--- src/rtl/bell_tone_decode_57.sv ---
// bell_tone_decode_57: recovers the sounding scale note (or silence) from the buzzer square wave.
// Optional macro BELL_TONE_DECODE_DUTY_EN adds a high-time plausibility check and duty_err_57.
module bell_tone_decode_57 #(
  parameter int P_DO        = 190840,
  parameter int P_RE        = 170068,
  parameter int P_MI        = 151515,
  parameter int P_FA        = 143266,
  parameter int P_SO        = 127551,
  parameter int P_LA        = 113636,
  parameter int P_TI        = 101215,
  parameter int P_DOH       = 95602,
  parameter int TOL_SHIFT   = 6,
  parameter int MATCH_N     = 3,
  parameter int SILENCE_CYC = 250000
) (
  input  logic        clk_50m_57,
  input  logic        rst_57,
  input  logic        bell_in_57,
  output logic [3:0]  note_57,
  output logic        note_chg_57,
  output logic [19:0] period_57,
  output logic        err_57
`ifdef BELL_TONE_DECODE_DUTY_EN
  ,
  output logic        duty_err_57
`endif
);

  localparam logic [1:0]  ST_IDLE = 2'd0;
  localparam logic [1:0]  ST_ARM  = 2'd1;
  localparam logic [1:0]  ST_MEAS = 2'd2;
  localparam logic [19:0] CNT_MAX = 20'hF_FFFF;
  localparam logic [19:0] SIL_LIM = 20'(SILENCE_CYC);
  localparam logic [3:0]  CLS_UNK = 4'd15;
  localparam logic [3:0]  RUN_MAX = 4'(MATCH_N);

  function automatic int note_period(input int idx);
    case (idx)
      0:       return P_DO;
      1:       return P_RE;
      2:       return P_MI;
      3:       return P_FA;
      4:       return P_SO;
      5:       return P_LA;
      6:       return P_TI;
      default: return P_DOH;
    endcase
  endfunction

  // Windows are disjoint, so at most one note can claim a period; a saturated period is never a note.
  function automatic logic [3:0] classify(input logic [19:0] p);
    logic [3:0]  cls;
    logic [20:0] pw, lo_b, hi_b;
    cls = CLS_UNK;
    pw  = {1'b0, p};
    for (int k = 0; k < 8; k++) begin
      lo_b = 21'(note_period(k) - (note_period(k) >> TOL_SHIFT));
      hi_b = 21'(note_period(k) + (note_period(k) >> TOL_SHIFT));
      if (p != CNT_MAX && pw >= lo_b && pw <= hi_b) cls = 4'(k + 1);
    end
    return cls;
  endfunction

  logic        s1_q, s2_q, s3_q;
  logic [19:0] cnt_q, cnt_d;
  logic [1:0]  state_q, state_d;
  logic [19:0] period_q, period_d;
  logic [3:0]  cls_q, cls_d;
  logic        cls_vld_q, cls_vld_d;
  logic [3:0]  prev_q, prev_d;
  logic [3:0]  run_q, run_d;
  logic [3:0]  note_q, note_d;
  logic        chg_q, chg_d;
  logic        err_q, err_d;
  logic        rise, silence, go_idle;
  logic [19:0] period_meas;
`ifdef BELL_TONE_DECODE_DUTY_EN
  logic [19:0] hi_q, hi_d;
  logic        duty_bad_q, duty_bad_d;
  logic        duty_err_q, duty_err_d;
  logic [23:0] high_x8, per_x3, per_x5;
  logic        duty_ok;
`endif

  always_comb begin
    rise        = s2_q & ~s3_q;
    period_meas = (cnt_q == CNT_MAX) ? CNT_MAX : cnt_q + 20'd1;
    silence     = (cnt_q >= SIL_LIM);
    cnt_d       = rise ? 20'd0 : period_meas;
`ifdef BELL_TONE_DECODE_DUTY_EN
    // The rise cycle itself is high, hence the restart at one rather than zero.
    hi_d    = rise ? 20'd1 : ((s2_q && hi_q != CNT_MAX) ? hi_q + 20'd1 : hi_q);
    high_x8 = {1'b0, hi_q, 3'b000};
    per_x3  = 24'(period_meas) * 24'd3;
    per_x5  = 24'(period_meas) * 24'd5;
    duty_ok = (high_x8 >= per_x3) && (high_x8 <= per_x5);
`endif
  end

  always_comb begin
    state_d   = state_q;
    period_d  = period_q;
    cls_d     = cls_q;
    cls_vld_d = 1'b0;
    go_idle   = 1'b0;
`ifdef BELL_TONE_DECODE_DUTY_EN
    duty_bad_d = duty_bad_q;
`endif
    case (state_q)
      ST_IDLE: if (rise) state_d = ST_ARM;
      ST_ARM, ST_MEAS: begin
        if (rise) begin
          state_d   = ST_MEAS;
          period_d  = period_meas;
          cls_vld_d = 1'b1;
          cls_d     = classify(period_meas);
`ifdef BELL_TONE_DECODE_DUTY_EN
          duty_bad_d = ~duty_ok;
          if (!duty_ok) cls_d = CLS_UNK;
`endif
        end else if (silence) begin
          state_d = ST_IDLE;
          go_idle = 1'b1;
        end
      end
      default: state_d = ST_IDLE;
    endcase
  end

  // Lock stage: a note is adopted only after MATCH_N consecutive periods agree; silence breaks the streak.
  always_comb begin
    note_d = note_q;
    chg_d  = 1'b0;
    err_d  = err_q;
    prev_d = prev_q;
    run_d  = run_q;
`ifdef BELL_TONE_DECODE_DUTY_EN
    duty_err_d = duty_err_q;
    if (cls_vld_q && duty_bad_q) duty_err_d = 1'b1;
`endif
    if (go_idle) begin
      run_d  = 4'd0;
      prev_d = 4'd0;
      if (note_q != 4'd0) begin
        note_d = 4'd0;
        chg_d  = 1'b1;
      end
    end else if (cls_vld_q) begin
      if (cls_q == CLS_UNK) begin
        err_d  = 1'b1;
        run_d  = 4'd0;
        prev_d = CLS_UNK;
      end else begin
        if (cls_q == prev_q) begin
          run_d = (run_q >= RUN_MAX) ? RUN_MAX : run_q + 4'd1;
        end else begin
          run_d  = 4'd1;
          prev_d = cls_q;
        end
        if (run_d == RUN_MAX && cls_q != note_q) begin
          note_d = cls_q;
          chg_d  = 1'b1;
        end
      end
    end
  end

  always_ff @(posedge clk_50m_57) begin
    if (!rst_57) begin
      s1_q      <= 1'b0;
      s2_q      <= 1'b0;
      s3_q      <= 1'b0;
      cnt_q     <= 20'd0;
      state_q   <= ST_IDLE;
      period_q  <= 20'd0;
      cls_q     <= 4'd0;
      cls_vld_q <= 1'b0;
      prev_q    <= 4'd0;
      run_q     <= 4'd0;
      note_q    <= 4'd0;
      chg_q     <= 1'b0;
      err_q     <= 1'b0;
`ifdef BELL_TONE_DECODE_DUTY_EN
      hi_q       <= 20'd0;
      duty_bad_q <= 1'b0;
      duty_err_q <= 1'b0;
`endif
    end else begin
      s1_q      <= bell_in_57;
      s2_q      <= s1_q;
      s3_q      <= s2_q;
      cnt_q     <= cnt_d;
      state_q   <= state_d;
      period_q  <= period_d;
      cls_q     <= cls_d;
      cls_vld_q <= cls_vld_d;
      prev_q    <= prev_d;
      run_q     <= run_d;
      note_q    <= note_d;
      chg_q     <= chg_d;
      err_q     <= err_d;
`ifdef BELL_TONE_DECODE_DUTY_EN
      hi_q       <= hi_d;
      duty_bad_q <= duty_bad_d;
      duty_err_q <= duty_err_d;
`endif
    end
  end

  assign note_57     = note_q;
  assign note_chg_57 = chg_q;
  assign period_57   = period_q;
  assign err_57      = err_q;
`ifdef BELL_TONE_DECODE_DUTY_EN
  assign duty_err_57 = duty_err_q;
`endif

endmodule

--- config.mk ---
export PLATFORM = ihp-sg13g2
export DESIGN_NAME = bell_tone_decode_57
export DESIGN_NICKNAME = d
export VERILOG_FILES = /design/src/rtl/bell_tone_decode_57.sv
export SDC_FILE = /design/constraint.sdc
export NUM_CORES = 1
export LEC_CHECK = 0
export BUFFER_PORTS_ARGS = -buffer_cell sg13g2_buf_2
export CORE_ASPECT_RATIO = 1.4
export CORE_MARGIN = 35
export CORE_UTILIZATION = 65
export CTS_BUF_LIST = sg13g2_buf_4 sg13g2_buf_8
export CTS_CLUSTER_DIAMETER = 30
export CTS_CLUSTER_SIZE = 8
export DETAILED_ROUTE_END_ITERATION = 10
export PLACE_DENSITY = 0.84
export SKIP_CTS_REPAIR_TIMING = 1
export SLEW_MARGIN = 25
export SYNTH_ARGS = -nofsm -noshare
export SYNTH_HDL_FRONTEND = slang
export SYNTH_SLANG_ARGS = --single-unit
--- constraint.sdc ---
create_clock -name clk_50m_57 -period 3.05 [get_ports clk_50m_57]
set_clock_uncertainty 0.2 [all_clocks]
set_input_delay 0.1525 -clock clk_50m_57 [delete_from_list [all_inputs] [get_ports clk_50m_57]]
set_output_delay 0.1525 -clock clk_50m_57 [all_outputs]
set_load 0.05 [all_outputs]
==> results of run 1 <==
worst register-to-register path: cells and delay by family (launching register included):
family / cells / stage delay [ns]
flops: 1 / 0.27
simple gates: 4 / 1.24
buf+inv: 1 / 0.23
compound gates: 4 / 0.38
xor+xnor: 1 / 0.19
cells in the final DEF (no fill, tap or decap), types with 25 or more instances in the layout:
cell type  Yosys  routed
buf_1         38      36
o21ai_1       31      31
nand3_1       29      29
nand2_1       50      50
buf_2         12      28
a21oi_1       63      63
dfrbpq_1      62      62
nor2_1        85      85
tiehi          1      62
nand4_1       25      25
worst paths after layout:
path / from / end / slack (ns)
worst max-delay path: cnt_q[5] / cls_q[2] / 0.43
worst min-delay path: s1_q / s2_q / 0.06
worst max register to register: cnt_q[5] / cls_q[2] / 0.43
worst min register to register: s1_q / s2_q / 0.06
layer usage:
| metal | vias to the layer above | track usage [%] | part of all wire [%] |
|---|---|---|---|
| Metal1 | 2147 | - | - |
| Metal2 | 1955 | 19.9 | 51 |
| Metal3 | 365 | 8.90 | 35 |
| Metal4 | 8 | 1.83 | 14 |
| Metal5 | - | 0 | 0.22 |
Yosys cell counts, types with 4 or more instances:
master,instances
xor2_1,5
buf_1,38
buf_8,4
or2_1,15
nor2b_1,14
and3_1,4
nand2_1,50
a21o_1,5
nor3_2,4
buf_2,12
and2_1,10
mux2_1,5
dfrbpq_1,62
and4_1,5
nand2b_1,8
a221oi_1,9
inv_1,17
o21ai_1,31
xnor2_1,21
nand3_1,29
nor2_1,85
nor3_1,21
nand4_1,25
a21oi_1,63
nor4_1,16
cell type report:
| cell class | instances | share of cell area (%) |
|---|---|---|
| Clock buffer | 17 | 4.50 |
| Sequential cell | 62 | 34.8 |
| Timing Repair Buffer | 67 | 6.47 |
| Tie cell | 62 | 5.16 |
| Clock inverter | 2 | 0.125 |
| Inverter | 17 | 1.06 |
| Multi-Input combinational cell | 437 | 47.8 |
state kept, by name, summed over array words and instances, names as in the netlist, 2 cells and up:
register,cells
cnt_q,20
period_57,20
cls_q,4
note_57,4
prev_q,4
run_q,2
state_q,2
report_power, final:
group | internal [uW] | switching [uW] | total (uW)
Sequential | 1110 | 4.65 | 1110
Combinational | 13.4 | 34.0 | 47.4
Clock | 397 | 237 | 634
Total | 1520 | 275 | 1790
cell families after synthesis:
family          synth area share (%)
flops                           39.0
other cells                   0.0932
compound gates                  13.9
simple gates                    33.7
buf+inv                         7.34
xor+xnor                        4.85
mux                             1.17
through the flow:
stage / std cells / setup slack, ns / total power [uW] / area [um^2] / hold slack (ns)
floorplan: 632 / 1.18 / 1160 / 8230 / 0.0438
global placement: 642 / 0.634 / 1160 / 8260 / 0.0502
detailed placement: 642 / 0.545 / 1170 / 8260 / 0.0532
CTS: 661 / 0.522 / 1800 / 8670 / -0.244
global route: 664 / 0.290 / 1840 / 8720 / 0.0797
finish: 664 / 0.428 / 1790 / 8720 / 0.0608
==> impl_metrics.csv, run 1 <==
group,metric,value,unit
outcome,status,"complete, but fails checks",
outcome,violations,"fanout limit",
setup_path,crit_buf_inv,1,
sta,tightestPinTransition,0.550,ns
setup_path,critPathLaunchType,"flip-flop",
setup_path,cp.required,3.05,ns
sta,slew_violations,0,
drt,metal3WireLength,6060,um
power_and_ir_drop,power.leakage,0.215,uW
die,initial_core_util,67.7,%
layout,n_antenna_cell,0,
yosys,ys_seq_area_share,39.0,%
drt,metal2_length,8920,um
die,die_h,199,um
drt,drc,0,
yosys,synth_seq_cells,62,
layout,num-nets-final,667,
yosys,yosysWarnings,1,
worst_hold_path,min_path_cells,1,
setup_path,cp_cell_sequence,"nand4_1, nor2_1, buf_1, xnor2_1, a221oi_1, o21ai_1, a21oi_1, nor3_1, nand4_1, a21oi_1",
placement,place.gp.congestion,0.553,
setup_path,critPathKind,"reg2reg",
setup_path,cp_slowest_cell,"nand4_1",
layout,syn2layout_area_growth,12.0,%
layout,fillCellCount,533,
drt,wl_per_cell,26.4,um
yosys,synth.area.top_cells,"dfrbpq_1, nor2_1, a21oi_1, nand2_1, xnor2_1",
sta,max-slew-margin-rel,78.1,%
setup_path,endpoint_kind,"flip-flop",
die,ios,29,
setup_path,path_max_fanout,8,
sta,rsz0062_at_grt,"false",
clock_tree,htreeDepth,4,
setup_path,cp_num_cells,10,
sta,period_minus_slack,2.62,ns
yosys,synth.distinct_cells,31,
grt,grt.overflow.total,0,
clock_tree,clock-sinks,62,
grt,grt_pass1_wl,26900,um
setup_path,crit_family,"simple AND/OR/NAND/NOR gates",
placement,hpwl,13700,um
die,die_w,162,um
drt,num_vias,4475,
sta,finalSetupTns,0,ns
yosys,synth_flop_cell,"dfrbpq_1",
clock_tree,path_clk_slew,0.04,ns
layout,postLayoutCoreUtil,75.8,%
placement,io_buffer_count,28,
die,die_area,32400,um^2
yosys,avgSynthCellArea,13.6,um^2
clock_tree,root_buffer,"buf_4",
yosys,yosysTopAreaCell,"dfrbpq_1",
layout,seqCellArea,3040,um^2
job,max_cap_violations,0,
yosys,syn_inst,571,
setup_path,reg2reg_depth,10,
die,core_area,11500,um^2
drt,firstDrtPassIters,4,
layout,multi_input_area,4170,um^2
worst_hold_path,min_path_type,"reg2reg",
grt,grt_antenna_before_repair,0,
clock_tree,cts_max_path_buffers,2,
yosys,syn_area,7790,um^2
power_and_ir_drop,p_per_area,206,nW/um^2
clock_tree,cts_tree,"built",
drt,dr.first_iter.drc_count,510,
grt,grt_max_degree,17,
sta,max_freq,0.381,GHz
grt,track_usage,7.30,%
clock_tree,insertion_delay,0.34,ns
setup_path,critPathMaxStageDelay,0.41,ns
sta,fanout_violations,1,
die,core.rowCount,33,
power_and_ir_drop,ir_drop,2.48,mV
grt,grt_pass1_vias,4082,
drt,postRouteAntennaNets,0,
sta,hold_viol,0,
drt,vias_per_cell,6.74,
clock_tree,numCtsBuffers,17,
drt,wl,17500,um
die,taps,0,
sta,fin_crit_sh,86.0,%
setup_path,cp.arrival,2.62,ns
sta,finalSetupViolations,0,
drt,wl_metal4,2500,um
yosys,synth_top_area_share,39.0,%
layout,drive_gt1_share,7.53,%
Note: power is estimated with default switching activity, not from simulation.
==> run 2, diff against run 1 <==
- PLACE_DENSITY: 0.84 -> 0.95
==> run 2 against run 1 <==
  * The flow still finishes with violations (fanout limit)
  * Non-clock buffer count shrank 1
  * Critical path depth shrank 1
  * Setup slack lost 0.095 ns
  * Final area is essentially flat
  * Total power is essentially flat
  * Combinational power grew 2%
  * Global-route usage is essentially flat
  * Sequential cell count is the same
  * Critical path type unchanged
  * Critical endpoint is now cls_q[3]
  * Highest routed layer unchanged
==> impl_metrics.csv, run 2 (synthesis gave the netlist of run 1 again) <==
group,metric,value,unit
die,core.rowCount,33,
setup_path,cp_cell_sequence,"nand3_1, or3_1, nor4_1, nor3_2, o21ai_1, o21ai_1, a22oi_1, nand3_1, o21ai_1",
drt,num_vias,4672,
clock_tree,root_buffer,"buf_4",
layout,drive_gt1_share,7.54,%
drt,dr.first_iter.drc_count,523,
sta,slew_violations,0,
power_and_ir_drop,clockPowerShare,35.3,%
drt,vias_per_cell,7.05,
setup_path,cp_slowest_cell,"nor4_1",
sta,fin_crit_sh,89.1,%
drt,wl_metal4,3050,um
placement,io_buffer_count,28,
sta,max-slew-margin-rel,72.2,%
worst_hold_path,holdPathEnd,"s2_q",
sta,hold_viol,0,
clock_tree,cts_tree,"built",
grt,track_usage,7.28,%
sta,tightestPinTransition,0.697,ns
setup_path,crit_family,"simple AND/OR/NAND/NOR gates",
setup_path,cp.arrival,2.72,ns
die,ios,29,
layout,num-nets-final,666,
setup_path,rrSetupSlack,0.33,ns
drt,wl,17400,um
setup_path,path_max_fanout,7,
layout,syn2layout_area_growth,11.9,%
grt,grt.overflow.total,0,
setup_path,endpoint_kind,"flip-flop",
worst_hold_path,hp-start,"s1_q",
sta,finalSetupTns,0,ns
drt,wl_per_cell,26.3,um
power_and_ir_drop,p_per_area,206,nW/um^2
layout,final_cell_mix,"nor2_1, a21oi_1, dfrbpq_1, tiehi, nand2_1",
power_and_ir_drop,power_frac_comb,2.7,%
sta,fanout_violations,1,
setup_path,critPathKind,"reg2reg",
clock_tree,cts_max_path_buffers,2,
drt,postRouteAntennaNets,0,
grt,grt_pass1_vias,4214,
worst_hold_path,min_path_type,"reg2reg",
die,taps,0,
layout,layout.cells.non_filler,663,
job,max_cap_violations,0,
sta,max_freq,0.368,GHz
setup_path,r2r_start,"cnt_q[8]",
power_and_ir_drop,power.leakage,0.221,uW
power_and_ir_drop,swShare,15.3,%
die,die_h,199,um
placement,hpwl,13700,um
grt,grt_pass1_wl,27300,um
setup_path,critPathMaxStageDelay,0.61,ns
drt,drc,0,
drt,firstDrtPassIters,5,
worst_hold_path,min_path_cells,1,
setup_path,crit_buf_inv,0,
power_and_ir_drop,ir_drop,1.29,mV
sta,rsz0062_at_grt,"false",
setup_path,critPathLaunchType,"flip-flop",
die,core_area,11500,um^2
placement,dp_cells,641,
setup_path,cp.required,3.05,ns
setup_path,crit_top_cell,"o21ai_1",
outcome,violations,"fanout limit",
die,die_area,32400,um^2
power_and_ir_drop,p_sw,274,uW
sta,period_minus_slack,2.72,ns
sta,whs,0.0645,ns
setup_path,r2r_end,"cls_q[3]",
grt,grt_max_degree,17,
clock_tree,insertion_delay,0.34,ns
setup_path,reg2reg_depth,9,
layout,layout_commonest_cell,"nor2_1",
drt,metal2_length,8490,um
drt,metal3WireLength,5860,um
outcome,status,"complete, but fails checks",
power_and_ir_drop,intPower,1520,uW
grt,grt_antenna_before_repair,0,
clock_tree,htreeDepth,4,
placement,place.gp.congestion,0.516,
layout,n_antenna_cell,0,
die,die_w,162,um
clock_tree,numCtsBuffers,17,
clock_tree,path_clk_slew,0.03,ns
die,initial_core_util,67.7,%
clock_tree,clock-sinks,62,
power_and_ir_drop,seqPwrFrac,62.0,%
sta,finalSetupViolations,0,
[run 2: cell types whose count changed in the layout (fill, tap and decap cells not counted)]
cell and delta:
buf_1 -1
[run 2: routing by layer]
layer	vias up	share of wire [%]	track usage, %
Metal1	2142	-	-
Metal4	25	17	1.65
Metal3	445	34	8.62
Metal2	2060	49	20.4
Metal5	-	0.29	0
[run 2: power by group through the flow]
| stage | sequential, uW | clock [uW] | combinational, uW |
|---|---|---|---|
| floorplan | 1120 | 0 | 37.8 |
| global placement | 1120 | 0 | 41.5 |
| detailed placement | 1120 | 0 | 43.2 |
| CTS | 1110 | 639 | 43.4 |
| global route | 1110 | 669 | 53.7 |
| finish | 1110 | 632 | 48.4 |
[run 2: layout make-up]
class	count	area, um^2
multi-input combinational	437	4170
sequential	62	3040
fill	501	2790
timing repair buffer	66	557
tie	62	450
clock buffer	17	392
inverter	17	92.5
clock inverter	2	10.9
[run 2: how the worst max path moves through the flow]
stage	start	endpoint	slack, ns	cells past startpoint
2_1_floorplan	cnt_q[9]	cls_q[3]	1.18	11
3_3_place_gp	cnt_q[4]	cls_q[3]	0.66	11
3_5_place_dp	cnt_q[8]	cls_q[3]	0.51	9
4_1_cts	cnt_q[8]	cls_q[3]	0.46	9
5_1_grt	cnt_q[4]	cls_q[0]	0.26	11
6_report	cnt_q[8]	cls_q[3]	0.33	9
[run 2: stage by stage]
stage	instance area [um^2]	utilization (%)	total power (uW)	setup slack, ns
after global placement	8260	71.8	1160	0.663
after floorplan	8230	-	1160	1.18
final	8710	75.8	1790	0.333
after global routing	8710	75.8	1830	0.263
after CTS	8660	75.3	1790	0.456
after detailed placement	8260	71.8	1170	0.507
[run 2: worst reg2reg max path: cells and delay by family (launching register included)]
family             cells  stage delay [ns]
and+or+nand+nor        5             1.64
AOI/OAI and AO/OA      4             0.53
DFF                    1             0.22
